### src/rtl/snn_pkg.sv
// Shared SNN datapath package: FSM encoding, clog2 and a saturating clamp
// that the current accumulator and the neuron update both use.
package snn_pkg;

  typedef enum logic [1:0] {
    IDLE  = 2'd0,
    ACCUM = 2'd1,
    SAT   = 2'd2
  } state_e;

  // Widest intermediate the clamp handles; callers sign-extend into it.
  localparam int SAT_MAX_W = 64;

  function automatic int clog2(input int n);
    int r;
    r = 0;
    while ((1 << r) < n) r++;
    return r;
  endfunction

  // Clamp a signed value to the range of a signed ow-bit number; the caller
  // truncates the result to ow bits.
  function automatic logic signed [SAT_MAX_W-1:0] sat_clamp(
    input logic signed [SAT_MAX_W-1:0] val,
    input int                          ow
  );
    logic signed [SAT_MAX_W-1:0] max_v;
    logic signed [SAT_MAX_W-1:0] min_v;
    max_v = (64'sd1 <<< (ow - 1)) - 64'sd1;
    min_v = -(64'sd1 <<< (ow - 1));
    if (val > max_v) return max_v;
    if (val < min_v) return min_v;
    return val;
  endfunction

endpackage

### src/rtl/snn_lane_adder.sv
// Combinational sum of LANES sign-extended weights, each gated by its spike bit.
module snn_lane_adder #(
  parameter int LANES = 2,
  parameter int W     = 8,
  parameter int ACCW  = 12
) (
  input  logic [LANES-1:0]         lane_spikes_i,
  input  logic [LANES*W-1:0]       lane_weights_i,
  output logic signed [ACCW-1:0]   lane_sum_o
);

  logic signed [W-1:0] w_i;

  // NOTE: combinational accumulation uses blocking '=' so each loop step sees
  // the previous partial sum; every output gets a default first so no latch forms.
  always_comb begin
    lane_sum_o = '0;
    w_i        = '0;
    for (int i = 0; i < LANES; i++) begin
      w_i = lane_weights_i[i*W +: W];
      if (lane_spikes_i[i]) lane_sum_o = lane_sum_o + ACCW'(w_i);
    end
  end

endmodule

### src/rtl/snn_input_current_accum.sv
// Time-multiplexed synaptic current accumulator: LANES weights per beat, result
// saturated to OW bits. Define SNN_CURRENT_BIAS_EN to add a latched signed bias input.
module snn_input_current_accum
  import snn_pkg::*;
#(
  parameter int M     = 8,
  parameter int W     = 8,
  parameter int OW    = 8,
  parameter int LANES = 2
) (
  input  logic              clk,
  input  logic              reset,
  input  logic              start,
  input  logic [M-1:0]      input_spikes,
  input  logic [M*W-1:0]    weights,
`ifdef SNN_CURRENT_BIAS_EN
  input  logic [W-1:0]      bias,
`endif
  output logic              busy,
  output logic              current_valid,
  output logic [OW-1:0]     input_current
);

  localparam int BEATS = M / LANES;
`ifdef SNN_CURRENT_BIAS_EN
  localparam int ACCW  = W + clog2(M) + 2;
`else
  localparam int ACCW  = W + clog2(M) + 1;
`endif
  localparam int BW    = (BEATS > 1) ? clog2(BEATS) : 1;

  state_e                  state_q;
  logic [M-1:0]            spikes_q;
  logic [M*W-1:0]          weights_q;
  logic signed [ACCW-1:0]  acc_q;
  logic [BW-1:0]           beat_q;
  logic [OW-1:0]           current_q;
  logic                    valid_q;
`ifdef SNN_CURRENT_BIAS_EN
  logic [W-1:0]            bias_q;
`endif

  logic [31:0]             lane_base;
  logic [31:0]             bit_base;
  logic [LANES-1:0]        lane_spikes;
  logic [LANES*W-1:0]      lane_weights;
  logic signed [ACCW-1:0]  lane_sum;
  logic signed [ACCW-1:0]  acc_d;
  logic signed [ACCW-1:0]  acc_init_d;
  logic [OW-1:0]           current_d;

  // Shifting the latched vectors down selects the current beat's lanes
  // without a variable-width part-select.
  always_comb begin
    lane_base    = 32'(beat_q) * 32'(LANES);
    bit_base     = 32'(beat_q) * 32'(LANES * W);
    lane_spikes  = LANES'(spikes_q >> lane_base);
    lane_weights = (LANES*W)'(weights_q >> bit_base);
    acc_d        = acc_q + lane_sum;
    current_d    = OW'(sat_clamp(64'(acc_q), OW));
`ifdef SNN_CURRENT_BIAS_EN
    acc_init_d   = ACCW'($signed(bias));
`else
    acc_init_d   = '0;
`endif
  end

  snn_lane_adder #(
    .LANES (LANES),
    .W     (W),
    .ACCW  (ACCW)
  ) u_lane_adder (
    .lane_spikes_i  (lane_spikes),
    .lane_weights_i (lane_weights),
    .lane_sum_o     (lane_sum)
  );

  // NOTE: sequential state uses non-blocking '<=' so every register samples
  // pre-edge values. The latched operand registers are reset too, so an
  // aborted job leaves nothing behind.
  always_ff @(posedge clk or posedge reset) begin
    if (reset) begin
      state_q   <= IDLE;
      spikes_q  <= '0;
      weights_q <= '0;
      acc_q     <= '0;
      beat_q    <= '0;
      current_q <= '0;
      valid_q   <= 1'b0;
`ifdef SNN_CURRENT_BIAS_EN
      bias_q    <= '0;
`endif
    end else begin
      valid_q <= 1'b0;
      case (state_q)
        IDLE: begin
          if (start) begin
            spikes_q  <= input_spikes;
            weights_q <= weights;
            acc_q     <= acc_init_d;
            beat_q    <= '0;
            state_q   <= ACCUM;
`ifdef SNN_CURRENT_BIAS_EN
            bias_q    <= bias;
`endif
          end
        end
        ACCUM: begin
          acc_q <= acc_d;
          if (beat_q == BW'(BEATS - 1)) begin
            state_q <= SAT;
          end else begin
            beat_q <= beat_q + 1'b1;
          end
        end
        SAT: begin
          current_q <= current_d;
          valid_q   <= 1'b1;
          state_q   <= IDLE;
        end
        default: state_q <= IDLE;
      endcase
    end
  end

  assign busy          = (state_q != IDLE);
  assign current_valid = valid_q;
  assign input_current = current_q;

endmodule

### config.mk
export PLATFORM = ihp-sg13g2
export DESIGN_NAME = snn_input_current_accum
export DESIGN_NICKNAME = d
export VERILOG_FILES = /design/src/rtl/snn_pkg.sv /design/src/rtl/snn_lane_adder.sv /design/src/rtl/snn_input_current_accum.sv
export SDC_FILE = /design/constraint.sdc
export NUM_CORES = 1
export LEC_CHECK = 0
export ABC_CLOCK_PERIOD_IN_PS = 2950
export BUFFER_PORTS_ARGS = -buffer_cell sg13g2_buf_2
export CAP_MARGIN = 20
export CORE_MARGIN = 20
export CORE_UTILIZATION = 55
export DETAILED_ROUTE_END_ITERATION = 12
export GPL_ROUTABILITY_DRIVEN = 0
export GPL_TIMING_DRIVEN = 0
export PLACE_DENSITY = 0.78
export SYNTH_ARGS = -nofsm -noshare
export SYNTH_HDL_FRONTEND = slang
export SYNTH_SLANG_ARGS = --single-unit
### constraint.sdc
create_clock -name clk -period 2.95 [get_ports clk]
set_input_delay 0.4425 -clock clk [delete_from_list [all_inputs] [get_ports clk]]
set_output_delay 0.4425 -clock clk [all_outputs]
set_load 0.005 [all_outputs]
==> Word level (Yosys, flattened, before mapping) <==
Cells that the tools add are included.
{ "classes": {"addsub": 3, "magnitude_cmp": 2, "n_eq_ne": 6, "shifts": 2, "mux": 18, "n_reduce_logical": 7} }
{ "ops": {"columns": ["op", "count"], "rows": [
  ["64-bit by 6-bit right shift with 16-bit output", 1],
  ["12-bit two-way mux", 3],
  ["8-bit two-way mux", 4],
  ["12-bit one-hot mux with 2 select lines", 1],
  ["12-bit adder", 1],
  ["12-bit by 8-bit adder with 12-bit output", 1],
  ["12-bit by 8-bit > comparator with 1-bit output (second input constant)", 1],
  ["12-bit by 8-bit less-than comparator with 1-bit output (second input constant)", 1],
  ["2-bit two-way mux", 4],
  ["2-bit one-hot mux with 2 select lines", 2],
  ["8-bit by 3-bit right shift with 2-bit output", 1],
  ["2-bit inequality test (second input constant)", 3],
  ["2-bit AND reduction", 3],
  ["2-bit == test (second input constant)", 2],
  ["1-bit two-way mux", 4],
  ["2-bit nonzero test", 2],
  ["3-bit AND reduction", 1],
  ["2-bit by 1-bit adder with 2-bit output (second input constant)", 1],
  ["2-bit by 1-bit == test with 1-bit output (second input constant)", 1],
  ["2-bit zero test", 1]
]} }
{ "totals": {"register_bits": 97, "input_bits": 75, "output_inout_bits": 10} }

==> Longest topological paths before layout <==
Gate-level depths: netlist of the first run.
{ "depth": {"depth_word": 6, "mapped_depth": 19} }

==> Hierarchy <==
From an unflattened synthesis of the first run, not the netlist that was laid out.
{ "unflattened": {"cells_unflattened": 495, "area_unflattened_um2": 9686.7} }
{ "modules_own_cells": {"columns": ["mod", "instances", "cells_per_inst", "area_each_um2", "seq_area_each_um2"], "rows": [
  ["snn_input_current_accum", 1, 403, 8745.1, 4751.9],
  ["snn_lane_adder", 1, 92, 941.5, 0.0]
]} }

==> Worst setup path before layout of the first run <==
Ideal clock, no wire load.
{ "synth_timing": {"path_kind": "register to register", "from": "reg beat_q[0]", "to": "reg acc_q[10]", "setup_time_ps": 119, "arrival_ps": 2393, "t_required_ps": 2831, "setup_slack_ps": 437, "stages_incl_launch_ff": 17, "period_less_slack_ps": 2513, "path_cell_list": "dfrbpq_1 buf_16 buf_16 mux4_1 a22oi_1 or4_2 nand2_2 a221oi_1 xnor2_1 a21oi_1 nor4_2 a21o_1 buf_8 nand4_1 and2_1 or4_1 nand3b_1"} }
{ "synth_between": {"elab_chain_len": 6, "word_cells_on_any_way": 7} }
{ "synth_lines": {"columns": ["element", "line", "text"], "rows": [
  ["from (decl)", "snn_input_current_accum.sv:36", "logic [BW-1:0] beat_q;"],
  ["from (signal assigned)", "snn_input_current_accum.sv:113", "beat_q <= beat_q + 1'b1;"],
  ["64-bit by 6-bit right shift with 16-bit output or 8-bit by 3-bit right shift with 2-bit output (tied branches)", "snn_input_current_accum.sv:58, snn_input_current_accum.sv:57", null],
  ["12-bit two-way mux", "snn_lane_adder.sv:21", "if (lane_spikes_i[i]) lane_sum_o = lane_sum_o + ACCW'(w_i);"],
  ["12-bit by 8-bit adder with 12-bit output", "snn_lane_adder.sv:21", null],
  ["12-bit two-way mux *", "snn_lane_adder.sv:21", null],
  ["12-bit adder *", "snn_input_current_accum.sv:59", "acc_d = acc_q + lane_sum;"],
  ["12-bit one-hot mux with 2 select lines *", "snn_input_current_accum.sv:95", "case (state_q)"],
  ["to (signal assigned)", "snn_input_current_accum.sv:100", "acc_q <= acc_init_d;"],
  ["to (decl)", "snn_input_current_accum.sv:35", "logic signed [ACCW-1:0] acc_q;"]
]} }
Mark *: on every way between the ends. The rest lies on a longest branch, timed or not.
A chain may end at the register's enable or synchronous reset.

==> Final worst setup path of the first run <==
{ "layout_timing": {"from": "reg beat_q[1]", "to": "reg acc_q[10]"} }
Same word-level chain as after synthesis.

==> summary.txt, run 1 <==
Outcome -> complete, but fails checks
Failing checks -> max-fanout violations
CTS Buf Count -> 17
Worst hold path type -> reg -> reg
Syn Area/Cell -> 18.75 um2
Metal3 wire len -> 8953 um
Metal2 WL -> 11580 um
Peak Freq -> 0.3499 GHz
Worst skew pair latency -> 0.34 ns
Syn Inst Count -> 541
Max-Cap Viols -> 0
Max Slew Vio Count -> 0
FILL cells -> 807
Worst-path cell chain -> buf_4 > buf_8 > buf_8 > mux4_1 > buf_1 > buf_2 > buf_4 > buf_2 > buf_4 > a221oi_1 > xnor2_1 > buf_2 > a21oi_1 > nor4_2 > buf_2 > buf_1 > o21ai_1 > a21o_1 > and2_1 > or4_1 > nand3b_1
Clk_skew -> 0.006474 ns
Drt pass-1 iters -> 5
CP Data Arrival Time -> 3.08 ns
Layout cell share with drive strength beyond 1 -> 20.91%
Finish-stage setup viols -> 0
CP Launch Type -> flip-flop
Minimum clock period -> 2.858 ns
Top cell by count, worst path -> buf_2
Synth top area share -> 46.84%
Post-Syn Area -> 10140 um2
Mean number of vias per cell -> 6.491
Overflow after GRT -> 0
Gr usage total -> 9.372%
Diode count -> 0
Core area -> 17910 um2
H-tree depth -> 4
Routed WL -> 21810 um
Worst Path Buf+Inv -> 11
CTS tree -> done
Crit share post-route -> 96.87%
Synth top area cells -> dfrbpq_1 47%, mux2_1 14%, mux4_1 6.8%
CTS clk-pin slew, worst paths -> 0.04 ns
Pre-CTS WS -> -0.6460 ns
Chip width -> 175.8 um
Well-tap cell count -> 0
Wire length per cell -> 29.24 um
HPWL Detailed -> 16510 um
Yosys warns -> 1
Via count -> 4842
Port Buf Inserts -> 84
Setup ws final -> 0.09239 ns
Initial antenna violation count -> 0
Initial drt markers -> 251
Vias in the first global route -> 4779
Setup CP Type -> reg -> reg
Cell family with most CP delay -> buffers and inverters
Initial core utilization -> 56.65%
Cell area after layout -> 12270 um2
Worst EP required -> 3.17 ns
FP Rows -> 35
Hold Buf Count CTS -> 0
DRC -> 0
Seq. cell area -> 4754 um2
Syn nets -> 616
Root Buffer -> buf_4
# clock sinks -> 97
Top FF cell, synth -> dfrbpq_1
Seq/Total Area, Yosys -> 46.84%
Final Hold Fails -> 0
Max-fanout violation count -> 1
Die ar. -> 30910 um2
Max FO, Critical Path -> 8
Unique masters post-synth -> 35
CP Capture Type -> flip-flop
Worst slew margin -> 88.02%
DR WL Metal4 -> 1282 um
Die Span Y -> 175.8 um
Placed Instance Area -> 11200 um2
#FFs+latches synth -> 97
Area occupied by multi-input gates -> 4922 um2
I/O pin cnt -> 85
Flop2flop setup slack -> 0.09 ns
First-pass GRT wire length -> 32890 um
Crit-path max cell delay -> 0.26 ns
Nets -> 808
DRT antenna net count -> 0
Slew @ Worst Pin -> 0.3005 ns
Slowest cell on the critical path -> mux4_1
Largest net degree at the start of global routing -> 17
Synth-to-layout area growth -> 20.94%
Yosys top cell by area -> dfrbpq_1
Clk buf depth -> 2
-- timing repair --
item	in CTS	in global routing
gates resized for setup	20	33
pin swaps	9	22
setup buffers	24	31
endpoints found under the setup margin	7	7
-- worst paths after layout --
check / from / endpoint / cells past startpoint
worst max-delay path: beat_q[1]$_DFFE_PP0P_ / acc_q[10]$_DFFE_PP0P_ / 21
worst min-delay path: input_current[0]$_DFFE_PP0P_ / input_current[0]$_DFFE_PP0P_ / 2
worst max register to register: beat_q[1]$_DFFE_PP0P_ / acc_q[10]$_DFFE_PP0P_ / 21
worst min register to register: input_current[0]$_DFFE_PP0P_ / input_current[0]$_DFFE_PP0P_ / 2
max in group asynchronous: reset / weights_q[48]$_DFFE_PP0P_ / 6
min in group asynchronous: reset / input_current[4]$_DFFE_PP0P_ / 4
-- flip-flops by register name, summed over array words and instances, names as in the netlist --
signal         cells
beat_q             2
acc_q             12
current_valid      1
weights_q         64
state_q            2
input_current      8
spikes_q           8
-- cell usage in the layout, fill, tap and decap left out, drive strengths merged, types with 7 or more instances in the layout --
master | synthesis | final
buf | 41 | 231
dfrbpq | 97 | 97
mux2 | 78 | 78
nand2 | 53 | 53
inv | 20 | 35
nor2 | 35 | 35
o21ai | 33 | 33
a21oi | 23 | 23
and2 | 20 | 20
nand3 | 20 | 20
mux4 | 18 | 18
nor3 | 13 | 13
a21o | 11 | 11
nand3b | 10 | 10
a221oi | 9 | 9
or2 | 9 | 9
nand4 | 8 | 8
a22oi | 7 | 7
-- Yosys cell counts, types with 4 or more instances --
master,instances
nand4_1,8
dfrbpq_1,97
nand2b_1,4
nor2b_1,6
buf_1,28
mux2_1,78
a21o_1,11
mux4_1,18
inv_1,20
nor2_1,34
a221oi_1,9
xor2_1,6
nand2_1,52
or2_1,9
nand3b_1,10
xnor2_1,6
a22oi_1,7
and2_1,20
nand3_1,20
o21ai_1,33
nor3_1,13
buf_2,7
a21oi_1,22
-- worst min-delay path, cell delays in order (launching register included) --
cell	delay, ns
dfrbpq_1	0.18
nand2_1	0.04
o21ai_1	0.04
-- routing by layer --
layer	part of all wire (%)	track usage [%]	up-vias
Metal1	-	-	2424
Metal2	53	24.57	2192
Metal3	41	13.96	226
Metal4	5.9	0.2494	0
Metal5	0	0	-
-- layout make-up --
type                       instances  area share, %
clock buffer                      17          3.194
multi-input combinational        383          40.12
timing repair buffer             177          13.47
inverter                          20         0.9021
buffer                            37          2.899
sequential                        97          38.75
clock inverter                    15         0.6655
-- through the flow --
stage | instances | hold slack [ns] | util [%] | TNS (ns)
floorplan | 541 | 0.2702 | - | 0
global placement | 625 | 0.2702 | 60.90 | 0
detailed placement | 665 | 0.2756 | 62.52 | -2.608
CTS | 721 | 0.2717 | 66.65 | 0
global route | 746 | 0.2574 | 68.51 | -0.2312
finish | 746 | 0.2821 | 68.51 | 0
-- logic make-up (layout without fill, tap and decap cells) --
logic type / after synthesis / after routing / synth area share, %
AND/OR/NAND/NOR: 192 / 192 / 16.90
flip-flops: 97 / 97 / 46.84
AO/OA/AOI/OAI: 83 / 83 / 8.476
buffers and inverters: 61 / 266 / 5.348
multiplexers: 96 / 96 / 20.71
XOR/XNOR: 12 / 12 / 1.717
Power of run 1 is left out: the tool's default activity adds up to more than one toggle a clock period on the data nets, which glitch-free logic cannot reach.
==> run 2: changes to the inputs <==
- ABC_CLOCK_PERIOD_IN_PS: 2950 -> 2500
- CORE_UTILIZATION: 55 -> 52
- CTS_CLUSTER_SIZE: unset -> 4
- clock period: 2.95 -> 2.5 ns (I/O delays scaled with it)
==> run 2 against run 1 <==
Against the previous run: count of clock-buffer cells in the layout did not move; core utilization fell by 0.40 points; critical path type unchanged; hold slack got worse by 0.013 ns; critical endpoint is now acc_q[3]$_DFFE_PP0P_; the run ends with max-fanout violations, negative setup slack unresolved; highest routed layer is now Metal5.
==> summary.txt, run 2 (same netlist as run 1, synthesis figures left out) <==
Reg2reg start -> beat_q[0]$_DFFE_PP0P_ (was beat_q[1]$_DFFE_PP0P_)
RSZ-0062 raised after global routing -> yes
Synth-to-layout area growth -> 27.19% (was 20.94%)
DRC -> 0 (unchanged)
Max-fanout violation count -> 1 (unchanged)
Worst-path cell chain -> buf_16 > buf_16 > mux4_1 > a22oi_1 > buf_1 > buf_1 > nor3_1 > nor4_2 > inv_1 > o21ai_1 > buf_1 > buf_1 > buf_1 > buf_1 > buf_1 > buf_1 > buf_1 > buf_1 > buf_1 > and2_1 > buf_1 > xnor2_1 > a21oi_1 > o21ai_1 (was buf_4 > buf_8 > buf_8 > mux4_1 > buf_1 > buf_2 > buf_4 > buf_2 > buf_4 > a221oi_1 > xnor2_1 > buf_2 > a21oi_1 > nor4_2 > buf_2 > buf_1 > o21ai_1 > a21o_1 > and2_1 > or4_1 > nand3b_1)
Max FO, Critical Path -> 8 (unchanged)
Largest net degree at the start of global routing -> 17 (unchanged)
Worst Path Buf+Inv -> 15 (was 11)
Max-Cap Viols -> 0 (unchanged)
CTS Buf Count -> 17 (unchanged)
H-tree depth -> 4 (unchanged)
Worst hold path type -> in -> reg (was reg -> reg)
Diode count -> 0 (unchanged)
Clk_skew -> 0.006402 ns (was 0.006474 ns)
Pre-CTS WS -> -1.249 ns (was -0.6460 ns)
Commonest non-fill, non-tap cells in the layout -> 121 x buf_1, 100 x buf_2, 96 x dfrbpq_1 (was 101 x buf_2, 97 x buf_1, 96 x dfrbpq_1)
Die ar. -> 32280 um2 (was 30910 um2)
Initial core utilization -> 53.55% (was 56.65%)
CP Data Arrival Time -> 3.05 ns (was 3.08 ns)
Finish-stage setup viols -> 9 (was 0)
Gr usage total -> 9.924% (was 9.372%)
CTS clk-pin slew, worst paths -> 0.03 ns (was 0.04 ns)
First-pass GRT wire length -> 35790 um (was 32890 um)
Hold Buf Count CTS -> 0 (unchanged)
Peak Freq -> 0.3464 GHz (was 0.3499 GHz)
Layout cell share with drive strength beyond 1 -> 21.53% (was 20.91%)
Final Hold Fails -> 0 (unchanged)
Mean number of vias per cell -> 6.610 (was 6.491)
Max Slew Vio Count -> 0 (unchanged)
Crit share post-route -> 115.5% (was 96.87%)
Worst EP required -> 2.66 ns (was 3.17 ns)
Setup CP Type -> reg -> reg (unchanged)
HP Start -> weights[59] (was input_current[0]$_DFFE_PP0P_)
Clk buf depth -> 2 (unchanged)
Cell family with most CP delay -> buffers and inverters (unchanged)
Worst skew pair latency -> 0.30 ns (was 0.34 ns)
Worst slew margin -> 86.27% (was 88.02%)
CP Capture Type -> flip-flop (unchanged)
Initial antenna violation count -> 0 (unchanged)
Slew @ Worst Pin -> 0.3443 ns (was 0.3005 ns)
# clock sinks -> 97 (unchanged)
Nets -> 833 (was 808)
Initial drt markers -> 357 (was 251)
I/O pin cnt -> 85 (unchanged)
Number of flip-flops in the largest register -> 64 (unchanged)
Core area -> 18940 um2 (was 17910 um2)
Vias in the first global route -> 5123 (was 4779)
Drt pass-1 iters -> 5 (unchanged)
Well-tap cell count -> 0 (unchanged)
Setup ws final -> -0.3866 ns (was 0.09239 ns)
Minimum clock period -> 2.887 ns (was 2.858 ns)
Failing checks -> max-fanout violations, negative setup slack (was max-fanout violations)
Top cell by count, worst path -> buf_1 (was buf_2)
Routed WL -> 23940 um (was 21810 um)
Slowest cell on the critical path -> mux4_1 (unchanged)
Via count -> 5096 (was 4842)
Crit-path max cell delay -> 0.30 ns (was 0.26 ns)
CP Launch Type -> flip-flop (unchanged)
CTS tree -> done (unchanged)
Port Buf Inserts -> 84 (unchanged)
Wire length per cell -> 31.05 um (was 29.24 um)
Top reg by flops -> weights_q (unchanged)
Largest regs -> weights_q (64), acc_q (12) (unchanged)
Root Buffer -> buf_8 (was buf_4)
HPWL Detailed -> 16200 um (was 16510 um)
Outcome -> complete, but fails checks (unchanged)
FP Rows -> 36 (was 35)
DRT antenna net count -> 0 (unchanged)
Commonest non-fill, non-tap cell in the layout -> buf_1 (was buf_2)
Overflow after GRT -> 0 (unchanged)
Chip width -> 179.7 um (was 175.8 um)
CP Launch Point -> beat_q[0]$_DFFE_PP0P_ (was beat_q[1]$_DFFE_PP0P_)
Die Span Y -> 179.7 um (was 175.8 um)
run 2: path summary, 6_finish.rpt:
check | slack, ns | cells past startpoint | endpoint
worst max-delay path | -0.39 | 24 | acc_q[3]$_DFFE_PP0P_
worst min-delay path | 0.27 | 2 | weights_q[59]$_DFFE_PP0P_
worst max register to register | -0.39 | 24 | acc_q[3]$_DFFE_PP0P_
worst min register to register | 0.28 | 2 | input_current[3]$_DFFE_PP0P_
max in group asynchronous | 1.32 | 6 | weights_q[61]$_DFFE_PP0P_
min in group asynchronous | 0.49 | 3 | spikes_q[4]$_DFFE_PP0P_
run 2: metal layers:
layer	up-vias	wire length, um	part of all wire (%)	track usage, %
Metal2	2320	11880	50	25.52
Metal3	306	9769	41	14.66
Metal5	-	37	0.15	0
Metal4	6	2254	9.4	0.8357
Metal1	2464	-	-	-
run 2: area by class of cell:
class | instances | area (um2)
fillers | 810 | 6040
multi-input cells | 383 | 4973
flip-flops and latches | 97 | 4754
repair buffers | 203 | 1858
clock buffers | 17 | 749.3
plain buffers | 36 | 372.0
inverters | 20 | 114.3
clock inverters | 15 | 81.65
run 2: what timing repair did:
item,in CTS,in global routing
pin swaps,47,17
setup buffers,75,8
setup endpoints to repair,11,9
gates resized for setup,54,11
run 2: worst register-to-register path, stage delays in order (launching register included):
cell and delay, ns:
dfrbpq_2 0.20, buf_16 0.08, buf_16 0.08, mux4_1 0.30
a22oi_1 0.18, buf_1 0.14, buf_1 0.11, nor3_1 0.09
nor4_2 0.16, inv_1 0.08, o21ai_1 0.12, buf_1 0.13
buf_1 0.09, buf_1 0.09, buf_1 0.07, buf_1 0.07
buf_1 0.07, buf_1 0.08, buf_1 0.07, buf_1 0.07
and2_1 0.10, buf_1 0.09, xnor2_1 0.11, a21oi_1 0.09
o21ai_1 0.09
run 2: per-stage QoR:
step	hold slack (ns)	TNS [ns]	utilization (%)	instances	cell area (um2)
after floorplan	0.2702	0	-	541	10150
final	0.2688	-2.886	68.11	771	12900
after detailed placement	0.2765	-9.454	59.15	665	11200
after CTS	0.2491	-0.6809	67.35	763	12760
after global routing	0.2369	-4.002	68.11	771	12900
after global placement	0.2703	-32.16	57.61	625	10910
Power of run 2 is left out for the same reason.
==> run 3: changes to the inputs <==
- RECOVER_POWER: unset -> 50
==> run 3 against run 2 <==
Against the previous run: the flow still finishes with violations (max-fanout violations, negative setup slack); global-route usage unchanged; register-to-register slack is essentially flat; sequential cell count stayed put; critical endpoint unchanged.
==> summary.txt, run 3 (same netlist as run 1, synthesis figures left out) <==
Outcome -> complete, but fails checks (unchanged)
Failing checks -> max-fanout violations, negative setup slack (unchanged)
DR WL Metal4 -> 2360 um (was 2254 um)
Reg2reg start -> beat_q[0]$_DFFE_PP0P_ (unchanged)
Wire length per cell -> 31.05 um (about the same)
Slew @ Worst Pin -> 0.3608 ns (was 0.3443 ns)
Critical Path End -> acc_q[3]$_DFFE_PP0P_ (unchanged)
RSZ-0062 raised after global routing -> yes (unchanged)
Overflow after GRT -> 0 (unchanged)
CP Capture Type -> flip-flop (unchanged)
Largest net degree at the start of global routing -> 17 (unchanged)
Finish-stage setup viols -> 9 (unchanged)
Fin util -> 68.03% (was 68.11%)
Layout cell share with drive strength beyond 1 -> 20.36% (was 21.53%)
Gr usage total -> 9.924% (unchanged)
Initial drt markers -> 377 (was 357)
CTS tree -> done (unchanged)
Well-tap cell count -> 0 (unchanged)
Top reg by flops -> weights_q (unchanged)
Number of flip-flops in the largest register -> 64 (unchanged)
Worst slew margin -> 85.61% (was 86.27%)
CP Launch Point -> beat_q[0]$_DFFE_PP0P_ (unchanged)
Vias in the first global route -> 5123 (unchanged)
DR top layer -> Metal5 (unchanged)
Final Hold Fails -> 0 (unchanged)
Max-fanout violation count -> 1 (unchanged)
# clock sinks -> 97 (unchanged)
CTS clk-pin slew, worst paths -> 0.03 ns (about the same)
Root Buffer -> buf_8 (unchanged)
CP Launch Type -> flip-flop (unchanged)
CP Data Arrival Time -> 3.04 ns (was 3.05 ns)
Worst EP required -> 2.66 ns (about the same)
Worst hold path type -> in -> reg (unchanged)
Max-Cap Viols -> 0 (unchanged)
Commonest non-fill, non-tap cell in the layout -> buf_1 (unchanged)
RR Endpoint -> acc_q[3]$_DFFE_PP0P_ (unchanged)
H-tree depth -> 4 (unchanged)
Nets -> 833 (unchanged)
Worst skew pair latency -> 0.30 ns (about the same)
FF-to-FF path depth -> 24 (unchanged)
Chip width -> 179.7 um (unchanged)
Crit share post-route -> 114.9% (was 115.5%)
Routed WL -> 23940 um (about the same)
CTS Buf Count -> 17 (unchanged)
Max FO, Critical Path -> 8 (unchanged)
Port Buf Inserts -> 84 (unchanged)
Layout Cells excl Fill -> 771 (unchanged)
Placed insts -> 665 (unchanged)
Commonest non-fill, non-tap cells in the layout -> 130 x buf_1, 96 x dfrbpq_1, 91 x buf_2 (was 121 x buf_1, 100 x buf_2, 96 x dfrbpq_1)
Initial antenna violation count -> 0 (unchanged)
Clk_skew -> 0.006400 ns (was 0.006402 ns)
Clk buf depth -> 2 (unchanged)
Metal2 WL -> 11780 um (was 11880 um)
Setup ws final -> -0.3723 ns (was -0.3866 ns)
Metal3 wire len -> 9763 um (was 9769 um)
Synth-to-layout area growth -> 27.03% (was 27.19%)
Peak Freq -> 0.3482 GHz (was 0.3464 GHz)
Diode count -> 0 (unchanged)
Core area -> 18940 um2 (unchanged)
Drt pass-1 iters -> 5 (unchanged)
Max Slew Vio Count -> 0 (unchanged)
Initial core utilization -> 53.55% (unchanged)
Flop2flop setup slack -> -0.37 ns (was -0.39 ns)
DRC -> 0 (unchanged)
I/O pin cnt -> 85 (unchanged)
Minimum clock period -> 2.872 ns (was 2.887 ns)
FP Rows -> 36 (unchanged)
HPWL Detailed -> 16200 um (unchanged)
Via count -> 5089 (was 5096)
Mean number of vias per cell -> 6.601 (was 6.610)
Largest regs -> weights_q (64), acc_q (12) (unchanged)
Die Span Y -> 179.7 um (unchanged)
First-pass GRT wire length -> 35790 um (unchanged)
Setup CP Type -> reg -> reg (unchanged)
DRT antenna net count -> 0 (unchanged)
Die ar. -> 32280 um2 (unchanged)
==> run 3: changes by cell type in the layout (fill, tap and decap cells not counted) <==
| cell | previous run | this run |
|---|---|---|
| buf_2 | 100 | 91 |
| buf_1 | 121 | 130 |
==> run 3: worst min-delay path by stage <==
stage / startpoint / end / slack (ns) / cells after the start
2_1_floorplan: input_current[0]$_DFFE_PP0P_ / input_current[0]$_DFFE_PP0P_ / 0.27 / 2
3_3_place_gp: input_current[0]$_DFFE_PP0P_ / input_current[0]$_DFFE_PP0P_ / 0.27 / 2
3_5_place_dp: input_current[3]$_DFFE_PP0P_ / input_current[3]$_DFFE_PP0P_ / 0.28 / 2
4_1_cts: weights[59] / weights_q[59]$_DFFE_PP0P_ / 0.25 / 2
5_1_grt: weights[59] / weights_q[59]$_DFFE_PP0P_ / 0.24 / 2
6_report: weights[59] / weights_q[59]$_DFFE_PP0P_ / 0.27 / 2
==> run 3: final cells by class <==
class | count | area (um2)
fillers | 814 | 6056
plain buffers | 36 | 372.0
multi-input cells | 383 | 4973
flip-flops and latches | 97 | 4754
inverters | 20 | 114.3
clock buffers | 17 | 749.3
repair buffers | 203 | 1842
clock inverters | 15 | 81.65
==> run 3: critical path, cell delays in order (launching register included) <==
cell and delay (ns):
dfrbpq_2 0.20, buf_16 0.08, buf_16 0.08, mux4_1 0.30, a22oi_1 0.18, buf_1 0.13
buf_1 0.11, nor3_1 0.09, nor4_2 0.16, inv_1 0.08, o21ai_1 0.12, buf_1 0.13
buf_1 0.09, buf_1 0.09, buf_1 0.07, buf_1 0.07, buf_1 0.07, buf_1 0.08
buf_1 0.07, buf_1 0.07, and2_1 0.10, buf_1 0.09, xnor2_1 0.11, a21oi_1 0.09
o21ai_1 0.09
==> run 3: stage by stage <==
step | cell area [um2] | hold slack (ns) | setup WS [ns] | TNS (ns)
final | 12890 | 0.2686 | -0.3723 | -2.788
after global routing | 12890 | 0.2369 | -0.4940 | -4.002
after CTS | 12760 | 0.2491 | -0.1682 | -0.6809
after detailed placement | 11200 | 0.2765 | -1.249 | -9.454
after global placement | 10910 | 0.2703 | -0.3562 | -32.16
after floorplan | 10150 | 0.2702 | 0.01579 | 0
==> run 3: layer usage <==
metal	global-route usage (%)	vias up
Metal1	-	2463
Metal2	25.52	2302
Metal3	14.66	316
Metal4	0.8357	8
Metal5	0	-
==> run 3: what timing repair did <==
action | 4_1_cts | 5_1_grt
gates resized for setup | 54 | 11
setup buffers | 75 | 8
hold buffers | 0 | 0
setup endpoints to repair | 11 | 9
pin swaps | 47 | 17
Power of run 3 is left out for the same reason.
